===== src/rtl/loba_div_16_4.sv =====
// Leading-one truncated-divisor sequential divider (approximate a / b).
// Ports: clk, rst_n (async low); in_valid/in_ready + a, b request side;
//        out_valid/out_ready + q (quotient), dz (divide-by-zero) result side.
module loba_div_16_4 #(
    parameter int N = 16,
    parameter int K = 4
) (
    input  logic         clk,
    input  logic         rst_n,
    input  logic         in_valid,
    output logic         in_ready,
    input  logic [N-1:0] a,
    input  logic [N-1:0] b,
    output logic         out_valid,
    input  logic         out_ready,
    output logic [N-1:0] q,
    output logic         dz
);

    localparam int CW = $clog2(N);

    typedef enum logic [1:0] {
        IDLE,
        SPLIT,
        DIV,
        DONE
    } state_t;

    state_t        state;
    logic [N-1:0]  a_r;
    logic [N-1:0]  b_r;
    logic [N-1:0]  bt_r;
    logic [N-1:0]  rem;
    logic [CW-1:0] cnt;

    logic [CW-1:0] kb;
    logic [N-1:0]  bt_c;
    logic [N:0]    shifted;
    logic          ge;
    logic [N-1:0]  rem_nx;

    assign in_ready  = (state == IDLE);
    assign out_valid = (state == DONE);

    // Leading-one index of b, then keep only the K bits from it downward.
    always_comb begin
        kb = '0;
        for (int i = 0; i < N; i++) begin
            if (b_r[i]) kb = CW'(i);
        end
        bt_c = '0;
        for (int i = 0; i < N; i++) begin
            bt_c[i] = b_r[i] & ((i + K) > int'(kb));
        end
    end

    // Restoring step. The partial remainder is N+1 bits wide before the
    // compare; after a successful subtract it is below bt, so N bits hold it
    // and the modulo-2^N subtraction is exact.
    always_comb begin
        shifted = {rem, a_r[N-1]};
        ge      = (shifted >= {1'b0, bt_r});
        rem_nx  = ge ? (shifted[N-1:0] - bt_r) : shifted[N-1:0];
    end

    always_ff @(posedge clk or negedge rst_n) begin
        if (!rst_n) begin
            state <= IDLE;
            a_r   <= '0;
            b_r   <= '0;
            bt_r  <= '0;
            rem   <= '0;
            cnt   <= '0;
            q     <= '0;
            dz    <= 1'b0;
        end else begin
            unique case (state)
                IDLE: begin
                    if (in_valid) begin
                        a_r   <= a;
                        b_r   <= b;
                        state <= SPLIT;
                    end
                end
                SPLIT: begin
                    bt_r <= bt_c;
                    if (b_r == '0) begin
                        q     <= '1;
                        dz    <= 1'b1;
                        state <= DONE;
                    end else begin
                        rem   <= '0;
                        cnt   <= CW'(N - 1);
                        state <= DIV;
                    end
                end
                DIV: begin
                    // a_r doubles as the quotient shift register: dividend
                    // bits leave at the top while quotient bits enter below.
                    rem <= rem_nx;
                    a_r <= {a_r[N-2:0], ge};
                    cnt <= cnt - 1'b1;
                    if (cnt == '0) begin
                        q     <= {a_r[N-2:0], ge};
                        dz    <= 1'b0;
                        state <= DONE;
                    end
                end
                DONE: begin
                    if (out_ready) state <= IDLE;
                end
            endcase
        end
    end

endmodule


===== config.mk =====
export PLATFORM = asap7
export DESIGN_NAME = loba_div_16_4
export DESIGN_NICKNAME = d
export VERILOG_FILES = /design/src/rtl/loba_div_16_4.sv
export SDC_FILE = /design/constraint.sdc
export NUM_CORES = 1
export LEC_CHECK = 0
export BUFFER_PORTS_ARGS = -buffer_cell BUFx3_ASAP7_75t_R
export CORE_ASPECT_RATIO = 1.75
export CORE_MARGIN = 1
export CORE_UTILIZATION = 55
export CORNER = BC
export CTS_BUF_LIST = BUFx16f_ASAP7_75t_R
export CTS_CLUSTER_SIZE = 24
export DETAILED_ROUTE_END_ITERATION = 12
export PLACE_DENSITY = 0.84
export SKIP_CTS_REPAIR_TIMING = 1
export SLEW_MARGIN = 15
export SYNTH_ARGS = -nofsm -noshare
export SYNTH_HDL_FRONTEND = slang
export SYNTH_SLANG_ARGS = --single-unit

===== constraint.sdc =====
# times in ps, capacitances in fF
create_clock -name clk -period 367 [get_ports clk]
set_clock_uncertainty 10 [all_clocks]
set_input_delay 73.4 -clock clk [delete_from_list [all_inputs] [get_ports clk]]
set_output_delay 73.4 -clock clk [all_outputs]
set_load 2 [all_outputs]

==> impl_metrics.py, run 1 <==
metrics = {
    "logic_synthesis": {
        "avgSynthCellArea_um2": 0.145,
        "async_flop_share": 1.00,
        "ys_ff_latch": 87,
        "synth-seq-area-share": 0.439,
        "synth_area_leader_cell": "DFFASRHQNx1",
        "syn-cell-area_um2": 75.2,
        "ys_top_cells_by_count": "DFFASRHQNx1 (87), INVx1 (68), AO21x1 (38)",
        "synthCells": 517,
        "synth.most_common_cell": "DFFASRHQNx1",
        "synth_cell_type_count": 39,
        "synth_ff_type": "DFFASRHQNx1",
        "ys_warn_count": 1,
        "synth_top_area_frac": 0.439,
        "synth_area_leaders": "DFFASRHQNx1 (44%), AO21x1 (4.4%), XNOR2x2 (4.1%)",
    },
    "cts": {
        "clock-sinks": 87,
        "cts_buffer_depth": 2,
        "root_buffer": "BUFx16f",
        "cts_max_level": 3,
        "cts_tree": "done",
        "insertion_delay_ps": 38,
        "numCtsBuffers": 9,
        "clkTransAtPathRegs_ps": 9,
    },
    "drt": {
        "vias": 5331,
        "viasPerCell": 6.91,
        "wl_um": 1470,
        "wl_per_cell_um": 1.90,
        "first_iter_violations": 167,
        "firstDrtPassIters": 4,
        "ant_nets": 0,
        "post-route-drc-count": 0,
    },
    "final_layout": {
        "finish.instance_area_um2": 89.1,
        "area_delta_synth_final_pct": 18.6,
        "finalNonFillerCells": 772,
        "final_util": 0.670,
        "drive_gt1_frac": 0.283,
        "final_net_count": 694,
        "diodes": 0,
    },
    "placed_design": {
        "gp_congestion": 0.608,
        "dp_hpwl_um": 1120,
        "dp_cells": 756,
        "dp_worst_setup_slack_ps": 24.6,
        "placed_cell_area_um2": 85.8,
        "port_buffers": 54,
    },
    "critical_path": {
        "path_cells": "INVx2 > NAND2x1 > FAx1 > FAx1 > INVx1 > MAJx2 > NAND2x1 > AO32x1 > AO21x1 > AOI21x1 > BUFx3 > AO32x1 > OR2x2",
        "critPathLaunchType": "register",
        "cp-end-kind": "register",
        "crit_fanout": 13,
        "critPathArrivalTime_ps": 359,
        "cp_slowest_stage_delay_ps": 50,
        "crit_required_ps": 379,
        "critPathSlowestCell": "DFFASRHQNx1",
        "crit_type": "register to register",
    },
    "power_and_ir_drop": {
        "p_leak_nw": 44.3,
        "powerDensity_nw_per_um2": 30000,
        "irDropWorstVdd_mv": 7.40,
        "finalPower_mw": 2.67,
    },
    "timing": {
        "finalCriticalPeriod_ps": 346,
        "worstMarginPinSlew_ps": 203,
        "whs_ps": 28.5,
        "drv_slew": 0,
        "period_share": 0.944,
        "fin_tns_setup_ps": 0,
        "max_slew_margin": 0.366,
        "max_freq_mhz": 2890,
        "finalSetupViolCount": 0,
        "worst_slack_ps": 20.5,
        "rsz0062_at_grt": "no",
        "final-hold-violation-count": 0,
    },
    "run_status": {
        "status": "finished clean",
    },
    "grt": {
        "track_usage": 0.0953,
        "grt_pass1_vias": 4941,
        "grt_max_degree": 88,
        "grt_overflow": 0,
        "grt_pass1_wl_um": 2340,
    },
    "floorplanning": {
        "die-area_um2": 189,
        "die_y_um": 17.5,
        "initial_core_util": 0.565,
        "io_pins": 55,
        "row_count": 56,
        "core_um2": 133,
        "die_w_um": 10.8,
    },
    "min_path": {
        "hp-class": "register to register",
    },
    "run": {
        "drv_cap": 0,
    },
}
-- worst max-delay path: cells and delay by family, from the launching register on --
family                     cells  cell delay, ps
AOI/OAI and AO/OA              4             110
adders and majority gates      3              63
buffers and inverters          3              61
DFF                            1              50
and+or+nand+nor                3              35
-- metal layers --
metal	vias to the layer above	wire, um	global-route usage
M5	0	64	0.0341
M6	0	0	0
M3	324	840	0.226
M1	1976	-	-
M2	2966	441	0.176
M7	-	0	0
M4	65	121	0.0237
-- flip-flops by register name (all words and copies together) (netlist names) --
| register | count |
|---|---|
| a_r | 16 |
| cnt | 4 |
| rem | 16 |
| b_r | 16 |
| state | 2 |
| bt_r | 16 |
| dz | 1 |
| q | 16 |
-- cell type report --
type	instances	area, um^2
tie	87	3.81
fill	659	44.0
timing repair buffer	62	5.42
clock inverter	7	0.408
clock buffer	9	2.89
inverter	71	3.15
sequential	87	33.0
multi-input combinational	337	37.2
tap	112	3.27
-- power by group --
part	switching (mW)	internal, mW	leakage, nW	total [mW]
clock network	0.145	0.228	3.16	0.374
logic	0.730	0.768	31.2	1.50
registers	0.210	0.591	9.93	0.801
total	1.09	1.59	44.3	2.67
-- layout by cell type (no fill, tap or decap), types with 6 or more instances in the layout --
cell type / count
OAI21x1: 16
INVx1: 70
AO32x1: 17
AND2x2: 29
OR2x2: 8
TIEHIx1: 87
XNOR2x2: 19
AO21x1: 38
AND4x1: 9
AND3x1: 28
OA21x2: 12
BUFx3: 62
OA211x2: 21
DFFASRHQNx1: 87
NOR2x1: 11
BUFx16f: 9
MAJx2: 6
AOI22x1: 16
OR3x1: 14
AOI21x1: 23
NAND2x1: 34
INVx2: 7
-- final timing paths --
check / slack (ps) / cells past startpoint / endpoint / startpoint
max in group asynchronous: 244 / 1 / rem[13]$_DFFE_PN0P_ / rst_n
min in group asynchronous: 53 / 1 / a_r[5]$_DFFE_PN0P_ / rst_n
worst max register to register: 21 / 13 / rem[11]$_DFFE_PN0P_ / bt_r[0]$_DFFE_PN0P_
worst min register to register: 29 / 1 / q[0]$_DFFE_PN0P_ / q[0]$_DFFE_PN0P_
worst min-delay path: 29 / 1 / q[0]$_DFFE_PN0P_ / q[0]$_DFFE_PN0P_
worst max-delay path: 21 / 13 / rem[11]$_DFFE_PN0P_ / bt_r[0]$_DFFE_PN0P_
-- kinds of logic after synthesis --
logic type / Yosys count / share of synthesized area
AO/OA/AOI/OAI: 157 / 0.241
AND/OR/NAND/NOR: 145 / 0.179
buffers and inverters: 92 / 0.0658
flip-flops: 87 / 0.439
XOR/XNOR: 26 / 0.0561
adder cells (fa/ha/maj): 9 / 0.0186
other: 1 / 0.000582
(Power assumes the default switching activity.)
==> run 2, diff against run 1 <==
- ABC_AREA: not set -> 1
- PLACE_DENSITY: 0.84 -> 0.83
==> impl_metrics.py, run 2 <==
metrics = {
    "logic_synthesis": {
        "synth_cell_type_count": 32,
        "async_flop_share": 1.00,
        "ys_warn_count": 1,
        "synth_area_leader_cell": "DFFASRHQNx1",
        "ys_top_cells_by_count": "INVx1 (92), DFFASRHQNx1 (87), AO21x1 (65), NAND2x1 (65), OAI21x1 (52)",
        "syn-cell-area_um2": 77.5,
        "synthCells": 578,
        "avgSynthCellArea_um2": 0.134,
        "ys_ff_latch": 87,
        "synth.most_common_cell": "INVx1",
        "synth_top_area_frac": 0.426,
        "synth_ff_type": "DFFASRHQNx1",
        "synth_area_leaders": "DFFASRHQNx1 (43%), OAI21x1 (7.8%), AO21x1 (7.3%)",
        "synth-seq-area-share": 0.426,
    },
    "timing": {
        "max_slew_margin": 0.215,
        "worst_slack_ps": 48.9,
        "worstMarginPinSlew_ps": 251,
        "finalSetupViolCount": 0,
        "rsz0062_at_grt": "no",
        "whs_ps": 31.5,
        "max_freq_mhz": 3140,
        "finalCriticalPeriod_ps": 318,
        "drv_slew": 0,
        "period_share": 0.867,
        "fin_tns_setup_ps": 0,
        "final-hold-violation-count": 0,
    },
    "critical_path": {
        "cp-end-kind": "register",
        "critPathArrivalTime_ps": 329,
        "crit_required_ps": 378,
        "crit_fanout": 10,
        "crit_type": "register to register",
        "critPathLaunchType": "register",
    },
    "final_layout": {
        "regArea_um2": 33.0,
        "fillers": 710,
        "final_common_cell": "INVx1",
        "final_net_count": 756,
        "final_cell_mix": "INVx1 (93), DFFASRHQNx1 (87), TIEHIx1 (87)",
        "multi_input_area_um2": 38.2,
        "drive_gt1_frac": 0.246,
        "area_delta_synth_final_pct": 17.9,
        "diodes": 0,
    },
    "run_status": {
        "status": "finished clean",
    },
    "power_and_ir_drop": {
        "p_seq_frac": 0.263,
        "comb_power_share": 0.590,
        "p_leak_nw": 47.8,
        "p_sw_mw": 1.12,
        "p_sw_frac": 0.435,
        "powerDensity_nw_per_um2": 28100,
        "p_clk_frac": 0.147,
        "intPower_mw": 1.45,
        "irDropWorstVdd_mv": 6.69,
    },
    "grt": {
        "grt_pass1_wl_um": 2410,
        "grt_overflow": 0,
        "track_usage": 0.0947,
        "grt_max_degree": 88,
        "grt_pass1_vias": 5309,
    },
    "floorplanning": {
        "die-area_um2": 194,
        "initial_core_util": 0.565,
        "die_w_um": 11.0,
        "io_pins": 55,
        "core_um2": 137,
        "die_y_um": 17.7,
        "row_count": 57,
    },
    "drt": {
        "viasPerCell": 6.32,
        "m2_length_um": 447,
        "first_iter_violations": 51,
        "wl_per_cell_um": 1.75,
        "wl_um": 1460,
        "route.m3.wl_um": 863,
        "post-route-drc-count": 0,
        "ant_nets": 0,
        "firstDrtPassIters": 4,
        "m4_length_um": 91,
        "vias": 5272,
    },
    "cts": {
        "numCtsBuffers": 9,
        "cts_buffer_depth": 2,
        "clock-sinks": 87,
        "root_buffer": "BUFx16f",
        "insertion_delay_ps": 39,
        "clkTransAtPathRegs_ps": 9,
        "cts_max_level": 3,
        "cts_tree": "done",
    },
    "min_path": {
        "hp-class": "register to register",
    },
    "placed_design": {
        "port_buffers": 54,
        "dp_worst_setup_slack_ps": 55.7,
        "dp_hpwl_um": 1120,
        "gp_congestion": 0.576,
    },
    "run": {
        "drv_cap": 0,
    },
}
run 2: path summary, 6_finish.rpt:
kind,startpoint,endpoint,slack (ps),cells past startpoint
setup / recovery,rem[0]$_DFFE_PN0P_,a_r[0]$_DFFE_PN0P_,49,12
hold / removal,cnt[3]$_DFFE_PN0P_,cnt[3]$_DFFE_PN0P_,32,1
setup reg to reg,rem[0]$_DFFE_PN0P_,a_r[0]$_DFFE_PN0P_,49,12
hold reg to reg,cnt[3]$_DFFE_PN0P_,cnt[3]$_DFFE_PN0P_,32,1
max in group asynchronous,rst_n,rem[9]$_DFFE_PN0P_,230,1
min in group asynchronous,rst_n,cnt[2]$_DFFE_PN0P_,50,1
run 2: metrics by stage:
step / util / cell area, um^2 / power, mW / cells
finish: 0.667 / 91.4 / 2.57 / 834
global route: 0.667 / 91.4 / 2.65 / 834
CTS: 0.667 / 91.4 / 2.57 / 834
detailed placement: 0.643 / 88.2 / 2.19 / 820
global placement: 0.643 / 88.2 / 2.17 / 820
floorplan: - / 81.3 / 2.03 / 664
run 2: kinds of logic after synthesis:
kind of cell,after synthesis,share of synthesized area
AO/OA/AOI/OAI,178,0.243
AND/OR/NAND/NOR,161,0.184
buffers and inverters,119,0.0809
flip-flops,87,0.426
XOR/XNOR,25,0.0517
adder cells (fa/ha/maj),7,0.0147
other,1,0.000564
run 2: layer usage:
metal  track usage  up-vias  share of wire
M7               0        -              0
M6               0        0              0
M5          0.0358        0          0.040
M4          0.0222       53          0.062
M3           0.227      227           0.59
M2           0.169     2956           0.31
M1               -     2036              -
run 2: power by group through the flow:
stage / Sequential [mW] / Clock (mW) / Combinational (mW)
after CTS: 0.676 / 0.378 / 1.51
after global routing: 0.684 / 0.388 / 1.58
final: 0.676 / 0.376 / 1.52
after detailed placement: 0.680 / 0 / 1.51
after global placement: 0.678 / 0 / 1.49
after floorplan: 0.658 / 0 / 1.37
run 2: layout make-up:
class,instances,area share
Clock buffer,9,0.0316
Sequential cell,87,0.361
Tap cell,114,0.0364
Tie cell,87,0.0416
Multi-Input combinational cell,371,0.418
Clock inverter,5,0.00367
Inverter,99,0.0487
Timing Repair Buffer,62,0.0593
run 2: critical path, stage by stage, from the launching register on:
cell         delay [ps]
DFFASRHQNx1          45
INVx1                23
FAx1                 25
FAx1                 26
AO21x1               17
AO21x1               18
AOI21x1              14
OAI21x1              15
AOI21x1              10
OAI21x1              38
BUFx3                31
NOR2x1               16
OAI22x1              10
==> run 3, diff against run 2 <==
- BUFFER_PORTS_ARGS: -buffer_cell BUFx3_ASAP7_75t_R -> not set
- DONT_BUFFER_PORTS: not set -> 1
- PLACE_DENSITY: 0.83 -> 0.8
==> impl_metrics.py, run 3 (same netlist as run 2, synthesis figures left out) <==
metrics = {
    "cts": {
        "cts_tree": "done",
        "cts_max_level": 3,
        "clock-sinks": 87,
        "clkTransAtPathRegs_ps": 9,
        "root_buffer": "BUFx16f",
        "cts_buffer_depth": 2,
        "insertion_delay_ps": 39,
        "numCtsBuffers": 9,
    },
    "timing": {
        "max_freq_mhz": 3200,
        "finalCriticalPeriod_ps": 313,
        "period_share": 0.852,
        "finalSetupViolCount": 0,
        "rsz0062_at_grt": "no",
        "drv_slew": 0,
        "fin_tns_setup_ps": 0,
        "worst_slack_ps": 54.2,
        "max_slew_margin": 0.561,
        "worstMarginPinSlew_ps": 141,
        "final-hold-violation-count": 0,
    },
    "final_layout": {
        "area_delta_synth_final_pct": 12.8,
        "regArea_um2": 33.0,
        "diodes": 0,
        "fillers": 700,
        "finish.instance_area_um2": 87.4,
        "multi_input_area_um2": 38.2,
        "finalNonFillerCells": 782,
        "final_cell_mix": "INVx1 (92), DFFASRHQNx1 (87), TIEHIx1 (87)",
        "final_net_count": 702,
        "final_common_cell": "INVx1",
        "drive_gt1_frac": 0.189,
    },
    "floorplanning": {
        "die_w_um": 11.0,
        "die_y_um": 17.7,
        "core_um2": 137,
        "io_pins": 55,
        "die-area_um2": 194,
        "initial_core_util": 0.565,
        "row_count": 57,
    },
    "power_and_ir_drop": {
        "p_seq_frac": 0.265,
        "comb_power_share": 0.577,
        "p_sw_frac": 0.441,
        "finalPower_mw": 2.55,
        "p_leak_nw": 43.7,
        "powerDensity_nw_per_um2": 29100,
        "intPower_mw": 1.42,
        "p_clk_frac": 0.158,
        "p_sw_mw": 1.12,
        "irDropWorstVdd_mv": 7.35,
    },
    "critical_path": {
        "path_cells": "INVx1 > FAx1 > FAx1 > AO21x1 > AO21x1 > AOI21x1 > OAI21x1 > AOI21x1 > OAI21x1 > BUFx3 > AND2x2 > OAI21x1",
        "crit_type": "register to register",
        "critPathSlowestCell": "DFFASRHQNx1",
        "crit_path_start": "rem[0]$_DFFE_PN0P_",
        "timing.critical_path.mode_cell": "OAI21x1",
        "r2r_start": "rem[0]$_DFFE_PN0P_",
        "critPathLaunchType": "register",
        "critPathArrivalTime_ps": 324,
        "cp_slowest_stage_delay_ps": 44,
        "crit_required_ps": 379,
        "crit_fanout": 13,
        "cp-end-kind": "register",
    },
    "grt": {
        "grt_overflow": 0,
        "grt_pass1_vias": 5019,
        "track_usage": 0.0929,
        "grt_pass1_wl_um": 2360,
        "grt_max_degree": 88,
    },
    "run_status": {
        "status": "finished clean",
    },
    "drt": {
        "first_iter_violations": 80,
        "wl_per_cell_um": 1.83,
        "vias": 5107,
        "post-route-drc-count": 0,
        "viasPerCell": 6.53,
        "firstDrtPassIters": 4,
        "ant_nets": 0,
        "wl_um": 1430,
    },
    "placed_design": {
        "dp_hpwl_um": 1090,
        "port_buffers": 0,
        "dp_cells": 766,
        "dp_worst_setup_slack_ps": 59.8,
        "gp_congestion": 0.577,
        "placed_cell_area_um2": 83.5,
    },
    "run": {
        "drv_cap": 0,
    },
    "min_path": {
        "hp-class": "primary input to async pin",
    },
}
==> run 3: cell types whose count changed in the layout (fill, tap and decap cells not counted) <==
cell          previous run  this run
BUFx3                   62         8
INVx5                    0         3
INVx3                    3         1
CKINVDCx5p33             0         1
CKINVDCx6p67             0         1
INVx1                   93        92
INVx2                    7         8
INVx4                    1         0
==> run 3: final timing paths <==
path	to	slack, ps	cells after the start
worst max-delay path	rem[4]$_DFFE_PN0P_	54	12
worst min-delay path	cnt[3]$_DFFE_PN0P_	8	0
worst max register to register	rem[4]$_DFFE_PN0P_	54	12
worst min register to register	cnt[3]$_DFFE_PN0P_	32	1
max in group asynchronous	bt_r[11]$_DFFE_PN0P_	295	0
min in group clk	b_r[1]$_DFFE_PN0P_	26	1
==> run 3: cell type report <==
| cell class | instances | area share |
|---|---|---|
| Tap cell | 114 | 0.0380 |
| Clock buffer | 9 | 0.0330 |
| Tie cell | 87 | 0.0435 |
| Timing Repair Buffer | 8 | 0.00800 |
| Multi-Input combinational cell | 371 | 0.437 |
| Sequential cell | 87 | 0.377 |
| Inverter | 99 | 0.0509 |
| Clock inverter | 7 | 0.0125 |
==> run 3: through the flow <==
step / utilization / hold slack (ps)
global route: 0.638 / 7.43
CTS: 0.638 / 10.6
floorplan: - / 29.1
detailed placement: 0.609 / 31.4
finish: 0.638 / 7.69
global placement: 0.609 / 30.2
==> run 3: critical path, delay by kind of cell (launching register included) <==
kind	cells	cell delay, ps
simple gates	1	22
fa+ha+maj	2	51
buf+inv	2	50
flops	1	44
compound gates	7	114
==> run 3: power groups by stage <==
stage / Sequential [mW] / Clock, mW / Combinational (mW)
2_1_floorplan: 0.658 / 0 / 1.37
3_3_place_gp: 0.676 / 0 / 1.44
3_5_place_dp: 0.679 / 0 / 1.46
4_1_cts: 0.675 / 0.404 / 1.47
5_1_grt: 0.683 / 0.415 / 1.53
6_report: 0.674 / 0.403 / 1.47
==> run 3: layer usage <==
layer  wire, um  global-route usage  part of all wire
M7            0                   0                 0
M2          423               0.165              0.29
M5           53              0.0301             0.037
M4          117              0.0288             0.082
M6            0                   0                 0
M3          840               0.222              0.59
